**config.mk**
```make
export PLATFORM = ihp-sg13g2
export DESIGN_NAME = multiplier_controller_tainttrack_flat
export DESIGN_NICKNAME = d
export VERILOG_FILES = /design/src/rtl/multiplier_controller_tainttrack_if.sv /design/src/rtl/multiplier_controller_tainttrack.sv /design/src/flat_wrapper.sv
export SDC_FILE = /design/constraint.sdc
export NUM_CORES = 1
export LEC_CHECK = 0
export BUFFER_PORTS_ARGS = -buffer_cell sg13g2_buf_2
export CAP_MARGIN = 20
export CORE_AREA = 17 17 80 83
export CTS_CLUSTER_DIAMETER = 40
export CTS_CLUSTER_SIZE = 5
export DETAILED_ROUTE_END_ITERATION = 6
export DIE_AREA = 0 0 97 100
export PLACE_DENSITY_LB_ADDON = 0.2
export SLEW_MARGIN = 20
export SYNTH_ARGS = -nofsm -noshare
export SYNTH_HDL_FRONTEND = slang
export SYNTH_SLANG_ARGS = --single-unit
```
**constraint.sdc**
```tcl
create_clock -name clk -period 1.39 [get_ports clk]
set_input_delay 0.278 -clock clk [delete_from_list [all_inputs] [get_ports clk]]
set_output_delay 0.278 -clock clk [all_outputs]
set_load 0.02 [all_outputs]
```
**src/rtl/multiplier_controller_tainttrack_if.sv**
```systemverilog
// Control/status bundle between the taint-tracking multiplier controller and
// its environment (requester + shift-add datapath).
//   slave  : controller side (consumes start/multiplierReg, drives strobes/status)
//   master : environment side (drives start/multiplierReg, observes strobes/status)
interface multiplier_controller_tainttrack_if #(
    parameter int unsigned WIDTH = 4,
    parameter int unsigned CNTW  = $clog2(WIDTH)
);
    logic             start;
    logic             start_t;
    logic [WIDTH-1:0] multiplierReg;
    logic [WIDTH-1:0] multiplierReg_t;
    logic             rsclear, mdld, mrld, rsload, rsshr;
    logic             rsclear_t, mdld_t, mrld_t, rsload_t, rsshr_t;
    logic             busy, busy_t;
    logic             done, done_t;
    logic [CNTW-1:0]  bit_cnt;
    logic             state_t;

    modport slave (
        input  start, start_t, multiplierReg, multiplierReg_t,
        output rsclear, mdld, mrld, rsload, rsshr,
               rsclear_t, mdld_t, mrld_t, rsload_t, rsshr_t,
               busy, busy_t, done, done_t, bit_cnt, state_t
    );

    modport master (
        output start, start_t, multiplierReg, multiplierReg_t,
        input  rsclear, mdld, mrld, rsload, rsshr,
               rsclear_t, mdld_t, mrld_t, rsload_t, rsshr_t,
               busy, busy_t, done, done_t, bit_cnt, state_t
    );
endinterface

```
**src/rtl/multiplier_controller_tainttrack.sv**
```systemverilog
// Sequencer for the taint-tracking shift-add multiplier datapath.
// Walks the multiplier bits LSB first (INIT, then TEST/ADD/SHIFT per bit,
// then DONE) and keeps a sticky flag recording whether its control flow has
// ever depended on tainted data; that flag annotates every control output.
// Ports:
//   clk    - clock, rising edge
//   rst_n  - asynchronous active-low reset
//   bus    - slave modport: start/start_t and multiplierReg/_t in;
//            five strobes, busy, done, their taints, bit_cnt, state_t out
module multiplier_controller_tainttrack #(
    parameter int unsigned WIDTH = 4,
    parameter int unsigned CNTW  = $clog2(WIDTH)
) (
    input  logic                                clk,
    input  logic                                rst_n,
    multiplier_controller_tainttrack_if.slave   bus
);

    typedef enum logic [2:0] {
        S_IDLE  = 3'd0,
        S_INIT  = 3'd1,
        S_TEST  = 3'd2,
        S_ADD   = 3'd3,
        S_SHIFT = 3'd4,
        S_DONE  = 3'd5
    } state_e;

    localparam logic [CNTW-1:0] LAST_BIT = CNTW'(WIDTH - 1);

    state_e          state_q, state_d;
    logic [CNTW-1:0] cnt_q, cnt_d;
    logic            taint_q, taint_d;

    logic rsclear_q, mdld_q, mrld_q, rsload_q, rsshr_q, busy_q, done_q;
    logic rsclear_d, mdld_d, mrld_d, rsload_d, rsshr_d, busy_d, done_d;

    // Next state, counter and taint; outputs are decoded from the next state
    // so the registered strobes line up exactly with the state they belong to.
    always_comb begin
        state_d = state_q;
        cnt_d   = cnt_q;
        taint_d = taint_q;

        case (state_q)
            S_IDLE: begin
                // Staying or leaving IDLE both depend on start, so its taint
                // is absorbed even when start is low.
                taint_d = taint_q | bus.start_t;
                if (bus.start) state_d = S_INIT;
            end
            S_INIT: begin
                cnt_d   = '0;
                state_d = S_TEST;
            end
            S_TEST: begin
                taint_d = taint_q | bus.multiplierReg_t[cnt_q];
                state_d = bus.multiplierReg[cnt_q] ? S_ADD : S_SHIFT;
            end
            S_ADD: begin
                state_d = S_SHIFT;
            end
            S_SHIFT: begin
                if (cnt_q == LAST_BIT) begin
                    state_d = S_DONE;
                end else begin
                    cnt_d   = cnt_q + CNTW'(1);
                    state_d = S_TEST;
                end
            end
            S_DONE: begin
                state_d = S_IDLE;
            end
            default: begin
                state_d = S_IDLE;
            end
        endcase

        rsclear_d = (state_d == S_INIT);
        mdld_d    = (state_d == S_INIT);
        mrld_d    = (state_d == S_INIT);
        rsload_d  = (state_d == S_ADD);
        rsshr_d   = (state_d == S_SHIFT);
        done_d    = (state_d == S_DONE);
        busy_d    = (state_d != S_IDLE);
    end

    // State, counter, sticky taint and output registers.
    always_ff @(posedge clk or negedge rst_n) begin
        if (!rst_n) begin
            state_q   <= S_IDLE;
            cnt_q     <= '0;
            taint_q   <= 1'b0;
            rsclear_q <= 1'b0;
            mdld_q    <= 1'b0;
            mrld_q    <= 1'b0;
            rsload_q  <= 1'b0;
            rsshr_q   <= 1'b0;
            busy_q    <= 1'b0;
            done_q    <= 1'b0;
        end else begin
            state_q   <= state_d;
            cnt_q     <= cnt_d;
            taint_q   <= taint_d;
            rsclear_q <= rsclear_d;
            mdld_q    <= mdld_d;
            mrld_q    <= mrld_d;
            rsload_q  <= rsload_d;
            rsshr_q   <= rsshr_d;
            busy_q    <= busy_d;
            done_q    <= done_d;
        end
    end

    assign bus.rsclear = rsclear_q;
    assign bus.mdld    = mdld_q;
    assign bus.mrld    = mrld_q;
    assign bus.rsload  = rsload_q;
    assign bus.rsshr   = rsshr_q;
    assign bus.busy    = busy_q;
    assign bus.done    = done_q;
    assign bus.bit_cnt = cnt_q;
    assign bus.state_t = taint_q;

    // Every output carries the control-flow taint, asserted or not.
    assign bus.rsclear_t = taint_q;
    assign bus.mdld_t    = taint_q;
    assign bus.mrld_t    = taint_q;
    assign bus.rsload_t  = taint_q;
    assign bus.rsshr_t   = taint_q;
    assign bus.busy_t    = taint_q;
    assign bus.done_t    = taint_q;

endmodule

```
**src/flat_wrapper.sv**
```systemverilog
// flat-port wrapper written by rule: the top's interface ports become plain ports
module multiplier_controller_tainttrack_flat 
#(
    parameter int unsigned WIDTH = 4,
    parameter int unsigned CNTW  = $clog2(WIDTH)
)
  (clk, rst_n, bus_start, bus_start_t, bus_multiplierReg, bus_multiplierReg_t, bus_rsclear, bus_mdld, bus_mrld, bus_rsload, bus_rsshr, bus_rsclear_t, bus_mdld_t, bus_mrld_t, bus_rsload_t, bus_rsshr_t, bus_busy, bus_busy_t, bus_done, bus_done_t, bus_bit_cnt, bus_state_t);
  multiplier_controller_tainttrack_if #(.WIDTH(WIDTH), .CNTW(CNTW)) bus_i ();
  input  logic clk;
  input  logic rst_n;
  input wire logic [$bits(bus_i.start)-1:0] bus_start;
  input wire logic [$bits(bus_i.start_t)-1:0] bus_start_t;
  input wire logic [$bits(bus_i.multiplierReg)-1:0] bus_multiplierReg;
  input wire logic [$bits(bus_i.multiplierReg_t)-1:0] bus_multiplierReg_t;
  output wire logic [$bits(bus_i.rsclear)-1:0] bus_rsclear;
  output wire logic [$bits(bus_i.mdld)-1:0] bus_mdld;
  output wire logic [$bits(bus_i.mrld)-1:0] bus_mrld;
  output wire logic [$bits(bus_i.rsload)-1:0] bus_rsload;
  output wire logic [$bits(bus_i.rsshr)-1:0] bus_rsshr;
  output wire logic [$bits(bus_i.rsclear_t)-1:0] bus_rsclear_t;
  output wire logic [$bits(bus_i.mdld_t)-1:0] bus_mdld_t;
  output wire logic [$bits(bus_i.mrld_t)-1:0] bus_mrld_t;
  output wire logic [$bits(bus_i.rsload_t)-1:0] bus_rsload_t;
  output wire logic [$bits(bus_i.rsshr_t)-1:0] bus_rsshr_t;
  output wire logic [$bits(bus_i.busy)-1:0] bus_busy;
  output wire logic [$bits(bus_i.busy_t)-1:0] bus_busy_t;
  output wire logic [$bits(bus_i.done)-1:0] bus_done;
  output wire logic [$bits(bus_i.done_t)-1:0] bus_done_t;
  output wire logic [$bits(bus_i.bit_cnt)-1:0] bus_bit_cnt;
  output wire logic [$bits(bus_i.state_t)-1:0] bus_state_t;
  assign bus_i.start = bus_start;
  assign bus_i.start_t = bus_start_t;
  assign bus_i.multiplierReg = bus_multiplierReg;
  assign bus_i.multiplierReg_t = bus_multiplierReg_t;
  assign bus_rsclear = bus_i.rsclear;
  assign bus_mdld = bus_i.mdld;
  assign bus_mrld = bus_i.mrld;
  assign bus_rsload = bus_i.rsload;
  assign bus_rsshr = bus_i.rsshr;
  assign bus_rsclear_t = bus_i.rsclear_t;
  assign bus_mdld_t = bus_i.mdld_t;
  assign bus_mrld_t = bus_i.mrld_t;
  assign bus_rsload_t = bus_i.rsload_t;
  assign bus_rsshr_t = bus_i.rsshr_t;
  assign bus_busy = bus_i.busy;
  assign bus_busy_t = bus_i.busy_t;
  assign bus_done = bus_i.done;
  assign bus_done_t = bus_i.done_t;
  assign bus_bit_cnt = bus_i.bit_cnt;
  assign bus_state_t = bus_i.state_t;
  multiplier_controller_tainttrack #(.WIDTH(WIDTH), .CNTW(CNTW)) u_core (.clk(clk), .rst_n(rst_n), .bus(bus_i));
endmodule
```
; ---- Word-level counts from Yosys, hierarchy flattened
; Index checks and enable logic that the tools add are counted.
; W data, S select, Z words.
[word_totals]
out_inout_bits = 17
register_bits = 11
inputBits = 12
word_cells = 38
[classes]
n_reduce_logical = 5
n_bitwise = 2
mux = 11
addsub = 1
order_cmp = 1
n_eq_ne = 10
[ops]
columns = op, n
row1 = $pmux W3 S5, 1
row2 = $eq A3 B2 Y1 const B, 3
row3 = $eq A3 B3 Y1 const B, 3
row4 = $mux W3, 3
row5 = $eq A3 B1 Y1 const B, 2
row6 = $bmux W1 S2, 2
row7 = $pmux W2 S2, 1
row8 = $reduce_bool A2 Y1, 2
row9 = $logic_not A3 Y1, 1
row10 = $lt A2 B3 Y1 const B, 1
row11 = $reduce_bool A3 Y1, 1
row12 = $add A2 B1 Y2 const B, 1
row13 = $eq A2 B2 Y1 const B, 1
row14 = $mux W1, 2
row15 = $mux W2, 1
row16 = $ne A2 B2 Y1 const B, 1
row17 = $or A1 B1 Y1, 2
row18 = $pmux W1 S2, 1
row19 = $reduce_and A2 Y1, 1

; ---- Depth between registers and ports, before layout
; Gate-level depths: netlist of run 1.
[depth]
ltp_word = 5
depth_mapped = 4
depth_no_buf = 3

; ---- Worst setup path after synthesis of run 1
; No wires, ideal clock.
[synth_timing]
path_type = register -> register
startpoint = register u_core.cnt_q[0] (netlist: u_core.bus.bit_cnt[0])
endpoint = register u_core.taint_q (netlist: u_core.bus.busy_t)
setup_ns = 0.120
t_required_ns = 1.270
stages_incl_launch_ff = 5
path_buffers = 1
synth_period_minus_slack_ns = 0.918
t_arrival_ns = 0.798
setup_slack_ns = 0.472
path_cell_list = dfrbpq_1 > buf_16 > mux4_1 > mux2_1 > a21o_1
[synth_between]
elab_chain_len = 4
[synth_lines]
columns = element, line_no
row1 = "start, declared", multiplier_controller_tainttrack.sv:31  ; logic [CNTW-1:0] cnt_q, cnt_d;
row2 = "start signal, assigned", multiplier_controller_tainttrack.sv:102  ; cnt_q <= cnt_d;
row3 = $bmux W1 S2, multiplier_controller_tainttrack.sv:56  ; taint_d = taint_q | bus.multiplierReg_t[cnt_q];
row4 = $mux W1 (implied by the code), multiplier_controller_tainttrack.sv:56
row5 = $or A1 B1 Y1, multiplier_controller_tainttrack.sv:56
row6 = $pmux W1 S2, multiplier_controller_tainttrack.sv:44  ; case (state_q)
row7 = "end signal, assigned", multiplier_controller_tainttrack.sv:103  ; taint_q <= taint_d;
row8 = "end, declared", multiplier_controller_tainttrack.sv:32  ; logic taint_q, taint_d;
; Every way passes these cells. The select of a mux whose other input is x is not followed.
; A chain may end at the register's enable or synchronous reset.

; ---- Worst setup path after layout of run 1
[layout_timing]
startpoint = register u_core.cnt_q[0] (netlist: u_core.bus.bit_cnt[0])
endpoint = output port bus_bit_cnt[0]
[layout_rtl]
columns = element, line_no
row1 = "end, declared", flat_wrapper.sv:29  ; output wire logic [$bits(bus_i.bit_cnt)-1:0] bus_bit_cnt;
; No word-level cell between the ends.

==> impl_results.md, run 1 <==
* Post-route DRC at 0
* Area Overhead vs Synth at 17.2%
* RSZ-0062 raised after global routing: false
* Reg power frac at 0.544
* Drt first pass iters at 4
* Highest clock rate at 992 MHz
* I/O Buffers at 28
* Final core occ at 0.337
* Antenna viol nets, final at 0
* Die area at 0.00970 mm^2
* Gr usage total at 0.0328
* CTS tree: done
* Tapcell Cnt at 0
* Via Count at 456
* Initial antenna violation count at 0
* Final Cycle Share at 0.725
* Placed cell areas at 0.00124 mm^2
* Ant diodes at 0
* Die W at 97 um
* Final Setup Violations at 0
* Number of synthesized register bits at 11
* Net switching power at 0.336 mW
* WS Path Type: register to primary output
* 1st-iter DRT viols at 27
* Hold-fix buffers, CTS at 0
* Critical path launch point type: register
* Clock Tree Buf Depth at 2
* Die Ht at 100 um
* Grt total ovfl at 0
* Max Cap Violations at 0
* Num CTS Buffers at 3
* Critical Path AT at 730 ps
* Post-synthesis area per instance at 17.2 um^2
* Clock network power share at 0.098
* Number of library cell types mapped by synthesis at 19
* Max VDD drop at 2.34 mV
* Int Pwr at 0.804 mW
* Share of cells above drive strength 1 at 0.352
* Pre-CTS setup slack at 526 ps
* Worst slew pin tran at 198 ps
* Status: completed
* Net Sw Frac at 0.295
* Core Box Area at 0.00377 mm^2
* Setup Buffers After CTS at 0
* Clock Root Buffer: buf_2
* Logic pwr share at 0.358
* Final layout net count at 101
* Lkg Pwr at 159 nW
* # H-tree levels at 1
* Class of the worst hold path: input port to register
* P per Cell Area at 897 mW/mm^2
* Max-fanout violation count at 0
* WL/cell at 22.9 um
* RD Place Congestion at 0.509
* Clk slew on worst S/H paths at 70 ps
* Slew Limit Headroom at 0.921
* Post-Syn Nets at 75
* Mapped Cells at 63
* Final Hold Vio Count at 0
* Vias in the first global route at 498
* Fin worst setup slack at 382 ps
* Seq/Total Area, Yosys at 0.497
* CTS sink cnt at 11
* Fin. max-slew vios at 0
* Setup_tns at 0 ps
* Total wire length at 2010 um
* Crit. End Element: primary output
* Largest net degree at the start of global routing at 9
* First-pass GRT wire length at 3260 um
* Clock latency on the worst-skew pair at 160 ps
* # resized after CTS at 0
* Fillers at 261
* Worst path required time at 1110 ps
* Clk_skew at 4.60 ps
* Final Cell Area at 0.00127 mm^2
* Mapped Area at 0.00109 mm^2
* Hpwl dp at 1650 um
* Starting Density at 0.287
* YS warnings at 1
* Tmin final at 1010 ps
* Row cnt at 16
* Crit-path max FO at 7
* Ys flop type: dfrbpq_1
* Via/cell ratio at 5.18
* I/O pin count at 29
==> metal layers <==
layer	GRT usage	wire, um	vias up
Metal4	0	18	0
Metal5	0	0	-
Metal1	-	-	260
Metal3	0.0494	884	4
Metal2	0.0874	1110	192
==> layout make-up <==
class / count / area [um^2] / area share
Clock inverter: 1 / 5.44 / 0.00428
Sequential cell: 11 / 539 / 0.424
Timing Repair Buffer: 34 / 298 / 0.234
Multi-Input combinational cell: 34 / 376 / 0.295
Inverter: 5 / 27.2 / 0.0214
Clock buffer: 3 / 27.2 / 0.0214
==> metrics by stage <==
step	instances	hold slack, ps	power, mW
finish	88	284	1.14
global placement	84	274	1.04
global route	88	273	1.22
floorplan	63	287	0.975
detailed placement	84	269	1.04
CTS	88	275	1.15
==> registers in the layout (all words and copies together), names as in the netlist <==
register	count
u_core.bus.rsclear	1
u_core.bus.busy	1
u_core.state_q	3
u_core.bus.rsload	1
u_core.bus.rsshr	1
u_core.bus.bit_cnt	2
u_core.bus.busy_t	1
u_core.bus.done	1
==> worst max-delay path: stages, from the launching register on <==
cell and delay (ps):
dfrbpq_1 260, buf_1 170, buf_2 140
==> worst paths after layout <==
kind | from | end | slack, ps | depth (start not counted)
min | bus_start | u_core.bus.rsclear | 280 | 3
max reg2reg | u_core.bus.bit_cnt[0] | u_core.state_q[0] | 550 | 4
max | u_core.bus.bit_cnt[0] | bus_bit_cnt[0] | 380 | 2
min reg2reg | u_core.state_q[1] | u_core.bus.rsclear | 290 | 1
max in group asynchronous | rst_n | u_core.bus.busy | 820 | 2
min in group asynchronous | rst_n | u_core.bus.rsclear | 330 | 1
==> kinds of logic (layout without fill, tap and decap cells) <==
family | Yosys count | in the layout | share of synthesized area
simple gates | 18 | 18 | 0.140
buf+inv | 18 | 43 | 0.157
compound gates | 13 | 13 | 0.119
flops | 11 | 11 | 0.497
mux | 3 | 3 | 0.0870
==> power groups by stage <==
stage	sequential (mW)	combinational, mW	clock [mW]
floorplan	0.645	0.329	0
global placement	0.630	0.415	0
detailed placement	0.630	0.413	0
CTS	0.622	0.414	0.117
global route	0.632	0.457	0.130
finish	0.621	0.408	0.112
==> Yosys cell counts, types with 2 or more instances <==
library cell   n  area, um^2
dfrbpq_1      11         539
buf_1          9        65.3
a21oi_1        6        54.4
inv_1          5        27.2
nor2_1         5        36.3
nor2b_1        4        36.3
o21ai_1        4        36.3
a21o_1         3        38.1
nand3_1        3        27.2
buf_2          2        18.1
mux4_1         2        76.2
nand2_1        2        14.5
==> cell usage in the layout (no fill, tap or decap), drive strengths merged, types with 3 or more instances in the layout <==
| master | instances |
|---|---|
| dfrbpq | 11 |
| nand3 | 3 |
| a21oi | 6 |
| a21o | 3 |
| nor2b | 4 |
| buf | 37 |
| o21ai | 4 |
| inv | 6 |
| nor2 | 5 |
Power figures use the tool's default switching activity.
==> run 2: changes to the inputs <==
==> constraint.sdc (replaced) <==
create_clock -name clk -period 0.9 [get_ports clk]
set_input_delay 0.18 -clock clk [delete_from_list [all_inputs] [get_ports clk]]
set_output_delay 0.18 -clock clk [all_outputs]
set_load 0.02 [all_outputs]
==> run 2 against run 1 <==
Effect of this change:
- utilization is 0.72 points higher
- critical path type is now register to register
- global-route usage is 0.18 points lower
- highest routed layer is now Metal3
- largest power group unchanged
- sequential share of layout area is 0.75 points lower
- flip-flop and latch count stayed put
- worst setup slack worse by 300 ps
- non-clock buffer count is 3 higher
==> impl_results.md, run 2 (synthesis results as in run 1) <==
* Status: completed
* Class of the worst hold path: input port to register
* Tmin final at 821 ps
* WL/cell at 22.0 um (-3.9%)
* Clock latency on the worst-skew pair at 160 ps (about the same)
* Hpwl dp at 1690 um (+1.9%)
* Worst path required time at 960 ps (-150 ps)
* Final Cell Area at 0.00130 mm^2 (+2.1%)
* Gr usage total at 0.0310 (-0.00178)
* Clock Root Buffer: buf_2
* CP top delay family: multiplexers
* P per Cell Area at 1370 mW/mm^2 (+53%)
* Max VDD drop at 4.74 mV (+100%)
* Placed Instances at 87 (+3.6%)
* Drt first pass iters at 2 (-2)
* RD Place Congestion at 0.498 (-2.1%)
* Placed cell areas at 0.00126 mm^2 (+2.0%)
* Worst path bufs/invs at 0 (-2)
* Final Hold Vio Count at 0 (unchanged)
* Critical path launch point type: register
* Max reg flops at 3 (unchanged)
* 1st-iter DRT viols at 47 (+74%)
* Clk_skew at 1.26 ps (-3.34 ps)
* Fillers at 254 (-2.7%)
* Final Total Pwr at 1.78 mW (+56%)
* Fin worst setup slack at 79.4 ps (-303 ps)
* Pre-CTS setup slack at 88.2 ps (-438 ps)
* Row cnt at 16 (unchanged)
* Top reg by flops: u_core.state_q
* Num CTS Buffers at 3 (unchanged)
* RSZ-0062 raised after global routing: false
* Via Count at 473 (+3.7%)
* Antenna viol nets, final at 0 (unchanged)
* Vias in the first global route at 507 (+1.8%)
* I/O pin count at 29 (unchanged)
* Max-fanout violation count at 0 (unchanged)
* Die area at 0.00970 mm^2 (unchanged)
* Clock Tree Buf Depth at 2 (unchanged)
* Finished Layout Cells at 91 (+3.4%)
* Hold Slack at 189 ps (-94.8 ps)
* Setup Buffers After CTS at 0 (unchanged)
* Most frequent cells in the layout: 33 x buf_2, 10 x dfrbpq_1, 7 x buf_1, 6 x inv_1, 6 x a21oi_1
* CTS sink cnt at 11 (unchanged)
* Slew Limit Headroom at 0.938 (+0.0176)
* Crit-path slowest cell: dfrbpq_2
* Die Ht at 100 um (unchanged)
* Ant diodes at 0 (unchanged)
* Final core occ at 0.344 (+0.00721)
* Critical Path AT at 880 ps (+150 ps)
* Final Cycle Share at 0.912
* Via/cell ratio at 5.20 (+0.31%)
* Most common cell after layout, fill and taps aside: buf_2
* Worst-path cell chain: mux4_1 > mux2_1 > a21o_1
* Tapcell Cnt at 0 (unchanged)
* Final Setup Violations at 0 (unchanged)
* Core Box Area at 0.00377 mm^2 (unchanged)
* Initial antenna violation count at 0 (unchanged)
* Crit-path max FO at 6 (-1)
* Crit. End Element: register
* Final layout net count at 104 (+3.0%)
* Clk slew on worst S/H paths at 60 ps (about the same)
* Die W at 97 um (unchanged)
* # H-tree levels at 1 (unchanged)
* Lkg Pwr at 160 nW (+0.33%)
* Area Overhead vs Synth at 19.7%
* First-pass GRT wire length at 3170 um (-2.9%)
* FF-to-FF setup slack at 80 ps (-470 ps)
* Post-route DRC at 0 (unchanged)
* Largest net degree at the start of global routing at 9 (unchanged)
* Starting Density at 0.287 (unchanged)
* I/O Buffers at 28 (unchanged)
* Critical path's largest stage delay at 250 ps (about the same)
* Total wire length at 2000 um (-0.60%)
* Worst slew pin tran at 154 ps (-44.1 ps)
* Share of cells above drive strength 1 at 0.374 (+0.0214)
* CTS tree: done
* Setup_tns at 0 ps (unchanged)
* Highest clock rate at 1220 MHz
* Max Cap Violations at 0 (unchanged)
* Grt total ovfl at 0 (unchanged)
* WS Path Type: register to register
* Fin. max-slew vios at 0 (unchanged)
[run 2: where the power goes]
part / total, mW / switching (mW) / internal, mW
registers: 0.991 / 0.107 / 0.884
clock network: 0.163 / 0.0931 / 0.0697
logic: 0.626 / 0.314 / 0.312
total: 1.78 / 0.515 / 1.27
[run 2: worst paths after layout]
path	start	to	cells past startpoint
worst max-delay path	u_core.bus.bit_cnt[0]	u_core.bus.busy_t	3
worst min-delay path	bus_start	u_core.bus.rsclear	3
worst max register to register	u_core.bus.bit_cnt[0]	u_core.bus.busy_t	3
worst min register to register	u_core.bus.busy_t	u_core.bus.busy_t	1
max in group asynchronous	rst_n	u_core.state_q[1]	2
min in group asynchronous	rst_n	u_core.bus.busy	1
[run 2: area by class of cell]
cell class	count	area [um^2]	share of cell area
Clock buffer	3	27.2	0.0209
Clock inverter	1	5.44	0.00419
Inverter	5	27.2	0.0209
Multi-Input combinational cell	34	376	0.289
Sequential cell	11	541	0.416
Timing Repair Buffer	37	323	0.249
[run 2: per-layer routing]
layer	vias up	routed length (um)	GRT usage
Metal1	266	-	-
Metal2	207	1130	0.0842
Metal3	0	872	0.0456
Metal4	0	0	0
Metal5	-	0	0
[run 2: what timing repair did]
item                                    in CTS  in global routing
gates resized for setup                      0                  1
hold buffers                                 0                  0
endpoints found under the setup margin       0                  7
[run 2: tightest hold or removal path: stages]
cell and delay, ps:
buf_2 60, nand2b_1 50, nor3_1 40
==> run 3: changes to the inputs <==
--- a/config.mk
+++ b/config.mk
@@ -13,6 +13,7 @@
 export DETAILED_ROUTE_END_ITERATION = 6
 export DIE_AREA = 0 0 97 100
 export PLACE_DENSITY_LB_ADDON = 0.2
+export REMOVE_ABC_BUFFERS = 1
 export SLEW_MARGIN = 20
 export SYNTH_ARGS = -nofsm -noshare
 export SYNTH_HDL_FRONTEND = slang
==> run 3 against run 2 <==
Effect of this change:
- cell area shrank 0.98%
- non-clock buffer count shrank 2
- utilization shrank 0.34 points
- first-iteration DRC count grew 81%
- worst hold slack lost 4.1 ps
- sequential power shrank 0.4%
- power grew 0.70%
- critical path depth is the same
- combinational power is essentially flat
==> impl_results.md, run 3 (synthesis results as in run 1) <==
* Clk_skew at 12.1 ps (+10.8 ps)
* Routed Metal4 length at 34 um (+34 um)
* Crit. End Element: register
* 1st-iter DRT viols at 85 (+81%)
* Starting Density at 0.287 (unchanged)
* Vias in the first global route at 518 (+2.2%)
* Worst path bufs/invs at 0 (unchanged)
* Post-route DRC at 0 (unchanged)
* RSZ-0062 raised after global routing: false
* Ant diodes at 0 (unchanged)
* Highest clock rate at 1220 MHz (+0.12%)
* Core Box Area at 0.00377 mm^2 (unchanged)
* Most frequent cells in the layout: 32 x buf_2, 10 x dfrbpq_1, 6 x inv_1, 6 x a21oi_1, 6 x buf_1
* Area Overhead vs Synth at 18.6%
* CP top delay family: multiplexers
* Worst-path cell chain: mux4_1 > and2_1 > o21ai_1
* P per Cell Area at 1390 mW/mm^2 (+1.7%)
* Max-fanout violation count at 0 (unchanged)
* Class of the worst hold path: input port to register
* CTS sink cnt at 11 (unchanged)
* Final Setup Violations at 0 (unchanged)
* Crit-path slowest cell: mux4_1
* Slew Limit Headroom at 0.941 (+0.00279)
* Clock latency on the worst-skew pair at 170 ps (about the same)
* Via Count at 492 (+4.0%)
* Final layout net count at 102 (-1.9%)
* CTS tree: done
* WS Path Type: register to register
* Max VDD drop at 9.20 mV (+94%)
* Share of cells above drive strength 1 at 0.382 (+0.00840)
* Die W at 97 um (unchanged)
* Metal3 WL at 1020 um (+17%)
* Most common cell after layout, fill and taps aside: buf_2
* Final Cell Area at 0.00129 mm^2 (-0.98%)
* Crit-path max FO at 4 (-2)
* Total wire length at 2110 um (+5.4%)
* Clk slew on worst S/H paths at 70 ps (about the same)
* Max reg flops at 3 (unchanged)
* I/O Buffers at 28 (unchanged)
* Final Hold Vio Count at 0 (unchanged)
* Status: completed
* Fin. max-slew vios at 0 (unchanged)
* # H-tree levels at 1 (unchanged)
* RD Place Congestion at 0.528 (+5.8%)
* Worst slew pin tran at 147 ps (-6.99 ps)
* Row cnt at 16 (unchanged)
* Drt first pass iters at 2 (unchanged)
* Final Cycle Share at 0.911 (-0.00106)
* First-pass GRT wire length at 3470 um (+9.5%)
* Grt total ovfl at 0 (unchanged)
* Wl on Metal2 at 1050 um (-6.8%)
* WL/cell at 23.7 um (+7.8%)
* Finished Layout Cells at 89 (-2.2%)
* Largest net degree at the start of global routing at 9 (unchanged)
* Die area at 0.00970 mm^2 (unchanged)
* Placed Instances at 85 (-2.3%)
* Top reg by flops: u_core.state_q
* Placed cell areas at 0.00125 mm^2 (-1.3%)
* Die Ht at 100 um (unchanged)
* Via/cell ratio at 5.53 (+6.4%)
* Clock Tree Buf Depth at 2 (unchanged)
* Worst path required time at 940 ps (-20 ps)
* Hpwl dp at 1740 um (+3.4%)
* Max Cap Violations at 0 (unchanged)
* Tmin final at 820 ps (-0.956 ps)
* Num CTS Buffers at 3 (unchanged)
* Critical Path AT at 860 ps (-20 ps)
* Gr usage total at 0.0347 (+0.00368)
* Critical path's largest stage delay at 270 ps (+20 ps)
* I/O pin count at 29 (unchanged)
* Lkg Pwr at 159 nW (-0.86%)
* Tapcell Cnt at 0 (unchanged)
* Antenna viol nets, final at 0 (unchanged)
* Initial antenna violation count at 0 (unchanged)
* Critical path launch point type: register
* Fillers at 267 (+5.1%)
* Hold Slack at 185 ps (-4.14 ps)
* Clock Root Buffer: buf_2
## run 3: power breakdown
group / switching [mW] / internal (mW)
Sequential: 0.106 / 0.881
Combinational: 0.327 / 0.302
Clock: 0.106 / 0.0701
## run 3: worst paths after layout
path,start,end,slack (ps),cells past startpoint
setup / recovery,u_core.bus.bit_cnt[0],u_core.state_q[2],80,3
hold / removal,bus_start,u_core.bus.rsclear,180,3
setup reg to reg,u_core.bus.bit_cnt[0],u_core.state_q[2],80,3
hold reg to reg,u_core.bus.busy_t,u_core.bus.busy_t,290,1
max in group asynchronous,rst_n,u_core.state_q[1],480,2
min in group asynchronous,rst_n,u_core.bus.rsclear,210,1
## run 3: final cells by class
cell class                 count  area [um^2]  share of cell area
clock buffer                   3         27.2              0.0212
clock inverter                 1         5.44             0.00423
inverter                       5         27.2              0.0212
multi-input combinational     34          379               0.295
sequential                    11          541               0.420
timing repair buffer          35          307               0.238
## run 3: per-layer routing
metal	share of wire	GRT usage
Metal2	0.50	0.0922
Metal3	0.48	0.0524
Metal4	0.016	0
Metal5	0	0
## run 3: through the flow
step	power, mW	setup slack (ps)	TNS [ps]	util
finish	1.79	80.4	0	0.341
global route	1.92	9.64	0	0.341
CTS	1.80	26.2	0	0.339
detailed placement	1.63	72.0	0	0.331
global placement	1.62	78.0	0	0.331
floorplan	1.38	-32.8	-32.8	-
## run 3: worst register-to-register path, delay by kind of cell, from the launching register on
kind | cells | stage delay [ps]
AOI/OAI and AO/OA | 1 | 70
and+or+nand+nor | 1 | 100
DFF | 1 | 240
muxes | 1 | 270
## run 3: timing repair
item | 4_1_cts | 5_1_grt
resized for setup | 0 | 2
setup endpoints to repair | 0 | 4
hold buffers | 0 | 0
setup buffers | 0 | 0
